$ cat src/rtl/dma_bus_arbiter.sv
// rtl/dma_bus_arbiter.sv - round-robin DMA bus arbiter with CPU handshake and hold limit
//
// Purpose: arbitrates the DMA RX and DMA TX engines for the shared 8-bit system bus,
// requests the bus from the CPU (Dma_Req/Dma_Ack), grants one engine at a time,
// muxes that engine's RAM strobes onto the bus, and caps each grant at MAX_HOLD cycles.
//
// Ports:
//   Clk, Rst                          clock, synchronous active-high reset
//   Rx_Bus_req / Rx_Bus_grant         RX engine request / grant
//   Rx_Address, Rx_Databus, Rx_Cs,
//   Rx_Wena, Rx_Dma_End               RX engine RAM write strobes and end pulse
//   Tx_Bus_req / Tx_Bus_grant         TX engine request / grant
//   Tx_Address, Tx_Cs, Tx_Oen,
//   Tx_Dma_End                        TX engine RAM read strobes and end pulse
//   Dma_Req / Dma_Ack                 bus handshake with the CPU
//   Address, Databus, Cs, Wena, Oen   system bus
//   Rx_Irq, Tx_Irq                    one-cycle transfer-complete pulses
//   Timeout_Err, Err_Clr              sticky hold-limit flag and its clear

module dma_bus_arbiter #(
    parameter int MAX_HOLD = 64,
    parameter int HOLD_W   = 8
) (
    input  logic        Clk,
    input  logic        Rst,
    input  logic        Rx_Bus_req,
    output logic        Rx_Bus_grant,
    input  logic [7:0]  Rx_Address,
    input  logic [7:0]  Rx_Databus,
    input  logic        Rx_Cs,
    input  logic        Rx_Wena,
    input  logic        Rx_Dma_End,
    input  logic        Tx_Bus_req,
    output logic        Tx_Bus_grant,
    input  logic [7:0]  Tx_Address,
    input  logic        Tx_Cs,
    input  logic        Tx_Oen,
    input  logic        Tx_Dma_End,
    output logic        Dma_Req,
    input  logic        Dma_Ack,
    output logic [7:0]  Address,
    output logic [7:0]  Databus,
    output logic        Cs,
    output logic        Wena,
    output logic        Oen,
    output logic        Rx_Irq,
    output logic        Tx_Irq,
    output logic        Timeout_Err,
    input  logic        Err_Clr
);

    typedef enum logic [2:0] {
        S_IDLE,
        S_REQ_CPU,
        S_GRANT_RX,
        S_GRANT_TX,
        S_RELEASE
    } state_t;

    localparam logic [HOLD_W-1:0] HOLD_LAST = HOLD_W'(MAX_HOLD - 1);

    state_t              state, state_nxt;
    logic                last_tx, last_tx_nxt;   // 1: TX was served last
    logic [HOLD_W-1:0]   hold_cnt, hold_cnt_nxt;
    logic                rx_irq_q, tx_irq_q, err_q;
    logic                timeout_set;
    logic                rx_wins;
    logic                g_req, g_end, hold_hit;

    // RX wins when it is alone, or when both request and TX was served last.
    assign rx_wins  = Rx_Bus_req && (!Tx_Bus_req || last_tx);
    assign g_req    = (state == S_GRANT_TX) ? Tx_Bus_req : Rx_Bus_req;
    assign g_end    = (state == S_GRANT_TX) ? Tx_Dma_End : Rx_Dma_End;
    assign hold_hit = (hold_cnt == HOLD_LAST);

    always_comb begin
        state_nxt    = state;
        last_tx_nxt  = last_tx;
        hold_cnt_nxt = hold_cnt;
        timeout_set  = 1'b0;
        case (state)
            S_IDLE: begin
                if (Rx_Bus_req || Tx_Bus_req)
                    state_nxt = S_REQ_CPU;
            end
            S_REQ_CPU: begin
                hold_cnt_nxt = '0;
                if (Dma_Ack) begin
                    if (rx_wins)
                        state_nxt = S_GRANT_RX;
                    else if (Tx_Bus_req)
                        state_nxt = S_GRANT_TX;
                    else
                        state_nxt = S_RELEASE;
                end
            end
            S_GRANT_RX, S_GRANT_TX: begin
                hold_cnt_nxt = hold_cnt + 1'b1;
                if (!g_req || g_end || !Dma_Ack || hold_hit) begin
                    state_nxt    = S_RELEASE;
                    last_tx_nxt  = (state == S_GRANT_TX);
                    hold_cnt_nxt = '0;
                    // Only a grant that would otherwise have continued counts as a timeout.
                    timeout_set  = hold_hit && g_req && !g_end && Dma_Ack;
                end
            end
            S_RELEASE: begin
                state_nxt = S_IDLE;
            end
            default: begin
                state_nxt = S_IDLE;
            end
        endcase
    end

    always_ff @(posedge Clk) begin
        if (Rst) begin
            state    <= S_IDLE;
            last_tx  <= 1'b1;
            hold_cnt <= '0;
            rx_irq_q <= 1'b0;
            tx_irq_q <= 1'b0;
            err_q    <= 1'b0;
        end else begin
            state    <= state_nxt;
            last_tx  <= last_tx_nxt;
            hold_cnt <= hold_cnt_nxt;
            rx_irq_q <= (state == S_GRANT_RX) && Rx_Dma_End;
            tx_irq_q <= (state == S_GRANT_TX) && Tx_Dma_End;
            // A new timeout takes priority over a simultaneous clear.
            err_q    <= timeout_set || (err_q && !Err_Clr);
        end
    end

    assign Dma_Req      = (state == S_REQ_CPU) || (state == S_GRANT_RX) || (state == S_GRANT_TX);
    assign Rx_Bus_grant = (state == S_GRANT_RX);
    assign Tx_Bus_grant = (state == S_GRANT_TX);
    assign Rx_Irq       = rx_irq_q;
    assign Tx_Irq       = tx_irq_q;
    assign Timeout_Err  = err_q;

    // Only the granted engine's strobes reach the bus; everything else reads as 0.
    always_comb begin
        Address = 8'h00;
        Databus = 8'h00;
        Cs      = 1'b0;
        Wena    = 1'b0;
        Oen     = 1'b0;
        if (state == S_GRANT_RX) begin
            Address = Rx_Address;
            Databus = Rx_Databus;
            Cs      = Rx_Cs;
            Wena    = Rx_Wena;
        end else if (state == S_GRANT_TX) begin
            Address = Tx_Address;
            Cs      = Tx_Cs;
            Oen     = Tx_Oen;
        end
    end

endmodule
$ cat config.mk
export PLATFORM = asap7
export DESIGN_NAME = dma_bus_arbiter
export DESIGN_NICKNAME = d
export VERILOG_FILES = /design/src/rtl/dma_bus_arbiter.sv
export SDC_FILE = /design/constraint.sdc
export NUM_CORES = 1
export LEC_CHECK = 0
export ABC_AREA = 1
export BUFFER_PORTS_ARGS = -buffer_cell BUFx2_ASAP7_75t_R
export CORE_MARGIN = 2
export CORE_UTILIZATION = 35
export CORNER = TC
export CTS_CLUSTER_SIZE = 12
export DETAILED_ROUTE_END_ITERATION = 10
export SLEW_MARGIN = 10
export SYNTH_ARGS = -nofsm -noshare
export SYNTH_HDL_FRONTEND = slang
export SYNTH_SLANG_ARGS = --single-unit
$ cat constraint.sdc
# times in ps, capacitances in fF
create_clock -name Clk -period 280 [get_ports Clk]
set_clock_uncertainty 5 [all_clocks]
set_input_delay 28 -clock Clk [delete_from_list [all_inputs] [get_ports Clk]]
set_output_delay 28 -clock Clk [all_outputs]
set_load 10 [all_outputs]
======== Word level (Yosys, flattened, before mapping) ========
Index checks and enable logic that the tools add are counted.
Widths: inputs -> output; s select.
storage, ports and cells
  flip-flop bits (word level) ............. 15
  word-level logic and storage cells ...... 59
  input port bits ......................... 36
  output and inout bits ................... 25
operators by class
  equal/unequal tests ..................... 7
  multiplexer cells ....................... 20
  reductions and logical operators ........ 25
  $add $sub $neg .......................... 1
operators with widths
  operator             number
  $mux 8               4
  $pmux 8 s2           1
  $mux 3               5
  $mux 1               9
  $pmux 3 s3           1
  $add 8x1->8 const B  1
  $eq 8x6->1 const B   1
  $logic_or 1x1->1     8
  $logic_and 1x1->1    7
  $eq 3x2->1 const B   2
  $ne 2x2->1 const B   3
  $logic_not 1->1      5
  $eq 3x1->1 const B   1
  $logic_not 3->1      1
  $reduce_and 3->1     1
  $reduce_and 2->1     1
  $reduce_bool 2->1    1
  $reduce_or 2->1      1

======== Longest topological paths before layout ========
Gate-level depths: netlist of run 1.
  word-level depth ........................ 9
  mapped depth ............................ 9
  gate-level depth less buffers ........... 8

======== Least setup slack after synthesis of run 1 ========
No wires, ideal clock.
  path type ............................... flip-flop to output port
  start point ............................. register state[2]
  end point ............................... output Address[0]
  path slack .............................. 9.7 ps
  path buffers ............................ 1
  required time ........................... 247.0 ps
  arrival ................................. 237.3 ps
  stages on the path, launching flop included .. 5
  cells stage by stage .................... DFFHQNx1 INVx2 NOR3x2 BUFx2 AO22x1
on the way
  longest elaborated chain between the ends .. 3
  elaborated cells on any way between the ends .. 4
  classes of those cells .................. 2 x eq/ne; 2 x mux
ends and longest elaborated chain
  item                    line  source
  from (decl)             62    state_t state, state_nxt;
  from (signal assigned)  125   state <= state_nxt;
  $eq 3x2->1              n/a
  via Tx_Bus_grant        34    output logic Tx_Bus_grant,
  $mux 8                  154   end else if (state == S_GRANT_TX) begin
  $mux 8                  149   if (state == S_GRANT_RX) begin
  to (decl)               41    output logic [7:0] Address,
The timed path passes the listed nets, and every way through them passes these cells.

======== Worst setup path in the final report of run 1 ========
  start point ............................. register state[1]
  end point ............................... output Address[4]
on the way
  longest elaborated chain between the ends .. 3
  elaborated cells on any way between the ends .. 4
  classes of those cells .................. 2 x eq/ne; 2 x mux
ends and longest elaborated chain
  item        line
  $eq 3x2->1  154
  $mux 8      154
  $mux 8 (*)  149
Every way passes the cells marked *; elsewhere a longest branch is shown, timed or not.

==> impl_metrics.csv, run 1 <==
group,metric,value,unit
placement,dp_hpwl,390,um
sta,setup_viol,0,
sta,post-route-period-util,98.7,%
flow_run,max-cap-violations,0,
detailed_routing,drtIter0Drc,27,
critical_path,startpoint_type,"register",
worst_hold_path,hold_path_class,"in2reg",
grt,grt_use_total,4.76,%
critical_path,cp_max_fo,13,
sta,tightest_slew,55.5,ps
grt,grt_pass1_vias,1433,
clocking,root_buffer,"BUFx2",
sta,timing.final.max_slew_violations,0,
pwr,pwr_density_cell,10300,nW/um2
clocking,cts.htree.levels,1,
pwr,peakVddDrop,2130,uV
pwr,leakage,29.6,nW
layout,nNetsFinal,248,
layout,drive_gt1_share,66.4,%
logic_synthesis,yosysWarnings,1,
clocking,clk_path_buf_depth,2,
critical_path,worstSetupPathType,"reg2out",
detailed_routing,avgRoutedWirePerCell,1.86,um
sta,rsz0062_at_grt,"yes",
die,die_w,10.8,um
die,ios,61,
grt,grt_max_degree,21,
detailed_routing,drc_errors,0,
critical_path,endpoint_kind,"primary output",
logic_synthesis,synth_area,16.4,um2
layout,utilization,58.4,%
critical_path,r2r_cells,8,
detailed_routing,ant_nets,0,
detailed_routing,vias,1409,
layout,area_growth,55.7,%
die,die_area,118,um2
logic_synthesis,synth_cell_types,31,
detailed_routing,firstDrtPassIters,2,
clocking,clkTransAtPathRegs,28,ps
critical_path,rr_endpoint,"hold_cnt[2]",
critical_path,crit_arrival,243,ps
placement,gp_congestion,0.526,
worst_hold_path,min_from,"Rst",
grt,gr-total-overflow,0,
sta,setup_ws,3.62,ps
die,start_util,37.5,%
clocking,cts_tree,"done",
critical_path,r2r_slack,24,ps
die,coreArea,43.7,um2
logic_synthesis,syn_inst,132,
run_status,status,"finished, final reports clean",
die,rows,24,
clocking,cts_sinks,15,
logic_synthesis,synth_seq_cells,15,
logic_synthesis,synth_seq_area_share,26.6,%
sta,hold_violations,0,
detailed_routing,post_drt_via_cell_ratio,5.44,
sta,fmax,3620,MHz
detailed_routing,wirelength,482,um
critical_path,reg2reg_from,"state[1]",
worst_hold_path,hold_end,"state[0]",
logic_synthesis,syn-mean-instance-area,0.124,um2
worst_hold_path,holdPathStages,3,
clocking,clk_latency,44,ps
grt,grt_first_pass_wirelength,714,um
clocking,cts-buffers-inserted,3,
critical_path,crit_required,247,ps
placement,dp_slack,11.9,ps
sta,max_slew_margin,82.6,%
die,dieHeight,10.8,um
sta,finalCriticalPeriod,276,ps
layout,antenna_cells,0,
logic_synthesis,synth_nets,168,
placement,io_buffers,60,
[layer usage]
metal  up-vias  routed length (um)  part of all wire [%]  global-route usage [%]
M3          73                 257                    53                    10.5
M7           -                   0                     0                       0
M6           0                   0                     0                       0
M1         584                   -                     -                       -
M4          57                  20                   4.1                    1.86
M2         695                 151                    31                    7.81
M5           0                  52                    11                    2.93
[worst max-delay path, cell delays in order (launching register included)]
cell and delay [ps]:
DFFHQNx1 71, BUFx3 29, NOR3x2 16, BUFx6f 24, AO22x1 31, BUFx6f 24
[through the flow]
| step | cells | TNS, ps | hold slack (ps) | total power (W) | instance area, um2 |
|---|---|---|---|---|---|
| 5_1_grt | 259 | -30.6 | 8.23 | 0.000272 | 25.6 |
| 3_5_place_dp | 241 | 0 | 45.5 | 0.000192 | 22.2 |
| 6_report | 259 | 0 | 9.64 | 0.000264 | 25.6 |
| 2_1_floorplan | 132 | 0 | 17.7 | 0.000169 | 16.4 |
| 4_1_cts | 253 | 0 | 7.26 | 0.000255 | 24.3 |
| 3_3_place_gp | 241 | 0 | 46.6 | 0.000191 | 22.2 |
[Yosys cell counts, drive strengths merged]
master	instances	share of area, %
AND3	7	4.5
AO22	9	7.2
AND4	2	1.2
OAI21	4	2.8
DFFHQN	15	27
AO21	7	3.8
AOI211	2	2.1
OA21	6	3.7
AND2	13	6.9
OR4	1	0.62
NOR3	2	2.8
AOI21	5	3.6
NAND2	11	7.3
INV	22	7.0
NOR2	15	11
BUF	5	2.9
XOR2	4	4.0
NAND3	2	2.0
[registers in the layout, summed over array words and instances (netlist names)]
register / count
state: 3
hold_cnt: 8
last_tx: 1
Rx_Irq: 1
Tx_Irq: 1
Timeout_Err: 1
[timing repair]
item / 4_1_cts / 5_1_grt
gates cloned: 0 / 2
setup endpoints to repair: 21 / 25
setup buffers: 5 / 4
pin swaps: 1 / 5
hold endpoints to repair: 4 / 0
hold buffers: 3 / 0
resized for setup: 43 / 28
[layout make-up]
class	instances	area, um2
fill	253	18.2
multi-input combinational	90	10.6
timing repair buffer	80	7.60
sequential	15	4.40
tap	48	1.40
inverter	22	1.15
clock buffer	4	0.423
[power breakdown]
part	switching (W)	leakage, nW	total, W	internal [W]
combinational	0.0000849	25.7	0.000144	0.0000592
clock	0.0000216	0.512	0.0000476	0.0000259
sequential	0.00000346	3.39	0.0000725	0.0000691
[worst max-delay path by stage]
stage | startpoint | endpoint | slack [ps] | cells after the start
6_report | state[1] | Address[4] | 4 | 5
5_1_grt | state[1] | Address[4] | -5 | 6
4_1_cts | state[1] | Address[2] | 0.4 | 6
3_5_place_dp | state[2] | hold_cnt[1] | 12 | 7
3_3_place_gp | state[2] | hold_cnt[1] | 18 | 7
2_1_floorplan | state[2] | Address[0] | 10 | 4
[cells by family after synthesis]
kind of cell | share of synthesized area [%]
AOI/OAI and AO/OA | 23.3
xor gates and xnor gates | 4.00
buffers and inverters | 9.95
and+or+nand+nor | 36.1
DFF | 26.6
[cells in the final DEF, fill, tap and decap left out, types with 6 or more instances in the layout]
cell type,Yosys,routed
AND2x2,13,13
OA21x2,6,6
NOR2x1,7,6
BUFx6f,1,20
NAND2x1,7,7
NOR2x2,8,9
DFFHQNx1,15,13
INVx1,15,15
AO22x2,0,7
BUFx3,0,15
BUFx2,3,46
Note: power is estimated with default switching activity, not from simulation.
==> run 2, diff against run 1 <==
Settings changed: CORE_ASPECT_RATIO set to 2.
==> impl_metrics.csv, run 2 (synthesis results as in run 1) <==
group,metric,value,unit
sta,finalCriticalPeriod,279,ps
pwr,power_frac_comb,57.0,%
critical_path,crit_buf_inv,2,
sta,timing.final.max_slew_violations,0,
critical_path,crit_arrival,246,ps
critical_path,cp_common_cell,"BUFx6f",
layout,utilization,57.1,%
critical_path,r2r_cells,8,
detailed_routing,ant_nets,0,
critical_path,rr_endpoint,"hold_cnt[3]",
clocking,clkTransAtPathRegs,28,ps
die,coreArea,44.9,um2
die,die_area,121,um2
critical_path,cp_slowest_cell,"DFFHQNx2",
worst_hold_path,hold_path_class,"in2reg",
detailed_routing,wirelength,490,um
placement,dp_hpwl,434,um
layout,reg_top3,"hold_cnt: 8 flops, state: 3 flops",
clocking,clk_latency,43,ps
sta,max_slew_margin,81.4,%
run_status,status,"finished, final reports clean",
layout,finalNonFillerCells,276,
layout,fillers,261,
grt,grt_use_total,4.87,%
layout,layout_commonest_cell,"BUFx2",
detailed_routing,wl_m3,259,um
layout,area_growth,56.3,%
grt,grt_util_m3,10.5,%
placement,post-place-cells,264,
grt,grt.busiest_layer,"M3",
placement,gp_congestion,0.563,
layout,largest_reg_flops,8,
detailed_routing,dr_wl_m4,77,um
die,rows,35,
die,die_w,8.84,um
grt,grt_max_degree,15,
layout,final_cell_mix,"BUFx2 (47), BUFx6f (19), INVx1 (15)",
sta,hold_violations,0,
worst_hold_path,hold_end,"state[0]",
die,ios,61,
grt,grt_util_m2,6.13,%
detailed_routing,drtIter0Drc,10,
critical_path,r2r_slack,12,ps
sta,tightest_slew,59.6,ps
pwr,seq_power_share,28.9,%
pwr,sw_frac_of_total,43.5,%
flow_run,max-cap-violations,0,
clocking,clk_path_buf_depth,2,
detailed_routing,avgRoutedWirePerCell,1.78,um
worst_hold_path,holdPathStages,3,
clocking,cts_sinks,15,
critical_path,slowest_delay,78,ps
detailed_routing,drc_errors,0,
pwr,leakage,28.4,nW
layout,nNetsFinal,243,
detailed_routing,wl_m2,116,um
pwr,clock_power_share,14.1,%
sta,rsz0062_at_grt,"yes",
critical_path,cp_top_family,"flip-flops",
grt,use_m4,4.36,%
detailed_routing,firstDrtPassIters,2,
die,dieHeight,13.7,um
pwr,total_switching_power,0.000109,W
pwr,internal-power,0.000141,W
clocking,cts_tree,"done",
layout,antenna_cells,0,
placement,io_buffers,60,
critical_path,endpoint_kind,"primary output",
layout,largest_register,"hold_cnt",
grt,gr-total-overflow,0,
layout,drive_gt1_share,65.0,%
clocking,cts.htree.levels,1,
clocking,cts-buffers-inserted,3,
sta,fmax,3590,MHz
critical_path,cp_max_fo,5,
sta,setup_viol,0,
critical_path,crit_required,247,ps
critical_path,path_cells,"NAND2x2, NOR2x2, BUFx6f, AO22x1, BUFx6f",
critical_path,startpoint_type,"register",
grt,grt_first_pass_wirelength,739,um
die,start_util,36.6,%
critical_path,worstSetupPathType,"reg2out",
grt,grt_pass1_vias,1454,
sta,post-route-period-util,99.6,%
clocking,root_buffer,"BUFx2",
detailed_routing,vias,1373,
detailed_routing,post_drt_via_cell_ratio,4.97,
worst_hold_path,min_from,"Rst",
pwr,pwr_density_cell,9760,nW/um2
critical_path,reg2reg_from,"state[2]",
pwr,peakVddDrop,4010,uV
run 2: area by class of cell:
class | count | area (um2) | share of cell area, %
flip-flops and latches | 15 | 4.40 | 17.2
well taps | 70 | 2.04 | 7.95
multi-input cells | 90 | 10.6 | 41.2
clock buffers | 4 | 0.292 | 1.14
inverters | 22 | 1.17 | 4.55
repair buffers | 75 | 7.19 | 28.0
run 2: power groups by stage:
stage	combinational, W	clock [W]	sequential, W
floorplan	0.0000950	0	0.0000744
global placement	0.000118	0	0.0000773
detailed placement	0.000118	0	0.0000773
CTS	0.000132	0.0000357	0.0000723
global route	0.000148	0.0000377	0.0000726
finish	0.000143	0.0000352	0.0000725
run 2: what timing repair did:
action                                 in CTS  in global routing
gates cloned                                0                  1
pin swaps                                   1                  6
gates resized for setup                    23                 48
endpoints found under the hold margin       4                  0
setup buffers                               4                  0
hold buffers                                3                  0
setup endpoints to repair                  20                 19
run 2: tightest hold or removal path, cell delays in order:
cell	delay, ps
BUFx2	13
BUFx2	23
AOI21x1	10
run 2: how the worst max path moves through the flow:
stage / cells past startpoint / slack [ps] / from / endpoint
6_report: 5 / 1 / state[2] / Address[1]
5_1_grt: 5 / -4 / state[2] / Address[2]
4_1_cts: 6 / 0.05 / state[1] / Address[5]
3_5_place_dp: 7 / 19 / state[2] / hold_cnt[5]
3_3_place_gp: 7 / 19 / state[2] / hold_cnt[5]
2_1_floorplan: 4 / 10 / state[2] / Address[0]
run 2: routing by layer:
metal / vias to the layer above / share of wire [%]
M1: 575 / -
M2: 655 / 24
M3: 103 / 53
M4: 40 / 16
M5: 0 / 7.3
M6: 0 / 0
M7: - / 0
run 2: metrics by stage:
step                      hold slack (ps)  area, um2  power (W)  setup slack (ps)  setup TNS, ps
after floorplan                      17.7       16.4   0.000169              9.73              0
after global placement               46.0       23.0   0.000195              19.4              0
after detailed placement             45.9       23.0   0.000195              19.4              0
after CTS                            7.99       24.4   0.000240            0.0536              0
after global routing                 8.16       25.7   0.000258             -4.08          -20.7
final                                8.03       25.7   0.000251              1.09              0
==> run 3, diff against run 2 <==
Settings changed: CORE_ASPECT_RATIO 2 to 1.1.
==> impl_metrics.csv, run 3 (synthesis results as in run 1) <==
group,metric,value,unit
run_status,status,"finished, final reports clean",
layout,final_area,24.9,um2
grt,grt_first_pass_wirelength,662,um
layout,final_cell_mix,"BUFx2 (47), BUFx3 (24), DFFHQNx1 (14), INVx1 (14), AND2x2 (13)",
detailed_routing,dr_wl_m4,45,um
sta,max_slew_margin,82.2,%
critical_path,cp_common_cell,"BUFx6f",
layout,largest_reg_flops,8,
sta,hold_slack,8.37,ps
critical_path,cp_max_fo,13,
die,die_w,10.5,um
die,dieHeight,11.2,um
placement,dp_hpwl,380,um
worst_hold_path,min_from,"Rst",
clocking,root_buffer,"BUFx2",
detailed_routing,wl_m3,227,um
worst_hold_path,hold_path_class,"in2reg",
die,coreArea,45.1,um2
critical_path,worstSetupPathType,"reg2out",
critical_path,r2r_cells,8,
die,ios,61,
die,start_util,36.4,%
sta,setup_viol,0,
worst_hold_path,hold_end,"state[0]",
placement,place_area,22.4,um2
detailed_routing,wirelength,442,um
grt,grt_pass1_vias,1427,
critical_path,startpoint_type,"register",
detailed_routing,ant_nets,0,
worst_hold_path,holdPathStages,3,
layout,drive_gt1_share,64.3,%
sta,rsz0062_at_grt,"yes",
critical_path,slowest_delay,72,ps
die,rows,26,
detailed_routing,avgRoutedWirePerCell,1.69,um
flow_run,max-cap-violations,0,
clocking,cts.htree.levels,1,
layout,antenna_cells,0,
critical_path,crit_required,247,ps
placement,io_buffers,60,
clocking,cts_tree,"done",
placement,gp_congestion,0.536,
pwr,power,0.000244,W
sta,setup_tns,0,ps
detailed_routing,drc_errors,0,
die,die_area,118,um2
grt,grt_max_degree,21,
detailed_routing,drtIter0Drc,7,
sta,post-route-period-util,97.7,%
pwr,leakage,27.4,nW
layout,reg_top3,"hold_cnt: 8 flops, state: 3 flops",
pwr,peakVddDrop,1930,uV
critical_path,rr_endpoint,"hold_cnt[6]",
sta,hold_violations,0,
clocking,clk_latency,44,ps
detailed_routing,firstDrtPassIters,2,
layout,layout_commonest_cell,"BUFx2",
clocking,clkTransAtPathRegs,29,ps
layout,nNetsFinal,247,
critical_path,path_cells,"INVx2, NOR3x2, BUFx6f, AO22x1, BUFx6f",
sta,finalCriticalPeriod,274,ps
layout,area_growth,51.5,%
clocking,clk_path_buf_depth,2,
clocking,cts-buffers-inserted,3,
detailed_routing,vias,1389,
critical_path,crit_arrival,241,ps
sta,timing.final.max_slew_violations,0,
critical_path,endpoint_kind,"primary output",
grt,grt_use_total,4.47,%
critical_path,cp_slowest_cell,"DFFHQNx1",
grt,gr-total-overflow,0,
sta,fmax,3650,MHz
critical_path,reg2reg_from,"state[2]",
pwr,pwr_density_cell,9790,nW/um2
sta,tightest_slew,57.0,ps
clocking,cts_sinks,15,
layout,largest_register,"hold_cnt",
detailed_routing,post_drt_via_cell_ratio,5.30,
critical_path,r2r_slack,16,ps
detailed_routing,wl_m2,130,um
run 3: cell count changes in the layout (fill, tap and decap cells not counted), moves of 2 or more:
cell,previous run,this run
AO22x1,2,6
AO22x2,7,3
BUFx3,8,24
BUFx4f,5,0
BUFx6f,19,12
INVx2,3,5
run 3: power by group:
group          switching [W]  internal (W)
combinational      0.0000829     0.0000533
sequential        0.00000283     0.0000690
clock              0.0000209     0.0000146
run 3: through the flow:
step           cells  utilization, %  worst slack, ps
3_3_place_gp     245            49.5             12.2
4_1_cts          256            52.5             1.52
2_1_floorplan    132               -             9.73
5_1_grt          262            55.1            -2.71
6_report         262            55.1             6.35
3_5_place_dp     245            49.5             10.1
run 3: repair_timing:
action                     4_1_cts  5_1_grt
hold endpoints to repair         4        0
gates cloned                     0        1
hold buffers                     3        0
setup endpoints to repair       21       23
gates resized for setup         23       28
pin swaps                        0        1
setup buffers                    4        5
run 3: worst max-delay path: cells and delay by family (launching register included):
family          cells  cell delay [ps]
flops               1               72
buf+inv             3               71
compound gates      1               30
simple gates        1               19
run 3: per-layer routing:
layer / track usage (%) / vias up / part of all wire (%)
M6: 0 / 0 / 0
M3: 9.73 / 77 / 51
M4: 3.11 / 38 / 10
M2: 6.50 / 691 / 29
M5: 2.49 / 0 / 8.8
M1: - / 583 / -
M7: 0 / - / 0
run 3: layout make-up:
| cell class | count | area (um2) |
|---|---|---|
| multi-input cells | 90 | 10.5 |
| fillers | 249 | 20.2 |
| clock buffers | 4 | 0.292 |
| inverters | 22 | 1.17 |
| flip-flops and latches | 15 | 4.39 |
| well taps | 52 | 1.52 |
| repair buffers | 79 | 6.98 |
run 3: how the worst max path moves through the flow:
stage	from	slack, ps	endpoint
after floorplan	state[2]	10	Address[0]
after global placement	state[2]	12	hold_cnt[6]
after detailed placement	state[2]	10	hold_cnt[6]
after CTS	state[1]	2	Address[6]
after global routing	state[2]	-3	Cs
final	state[2]	6	Address[5]
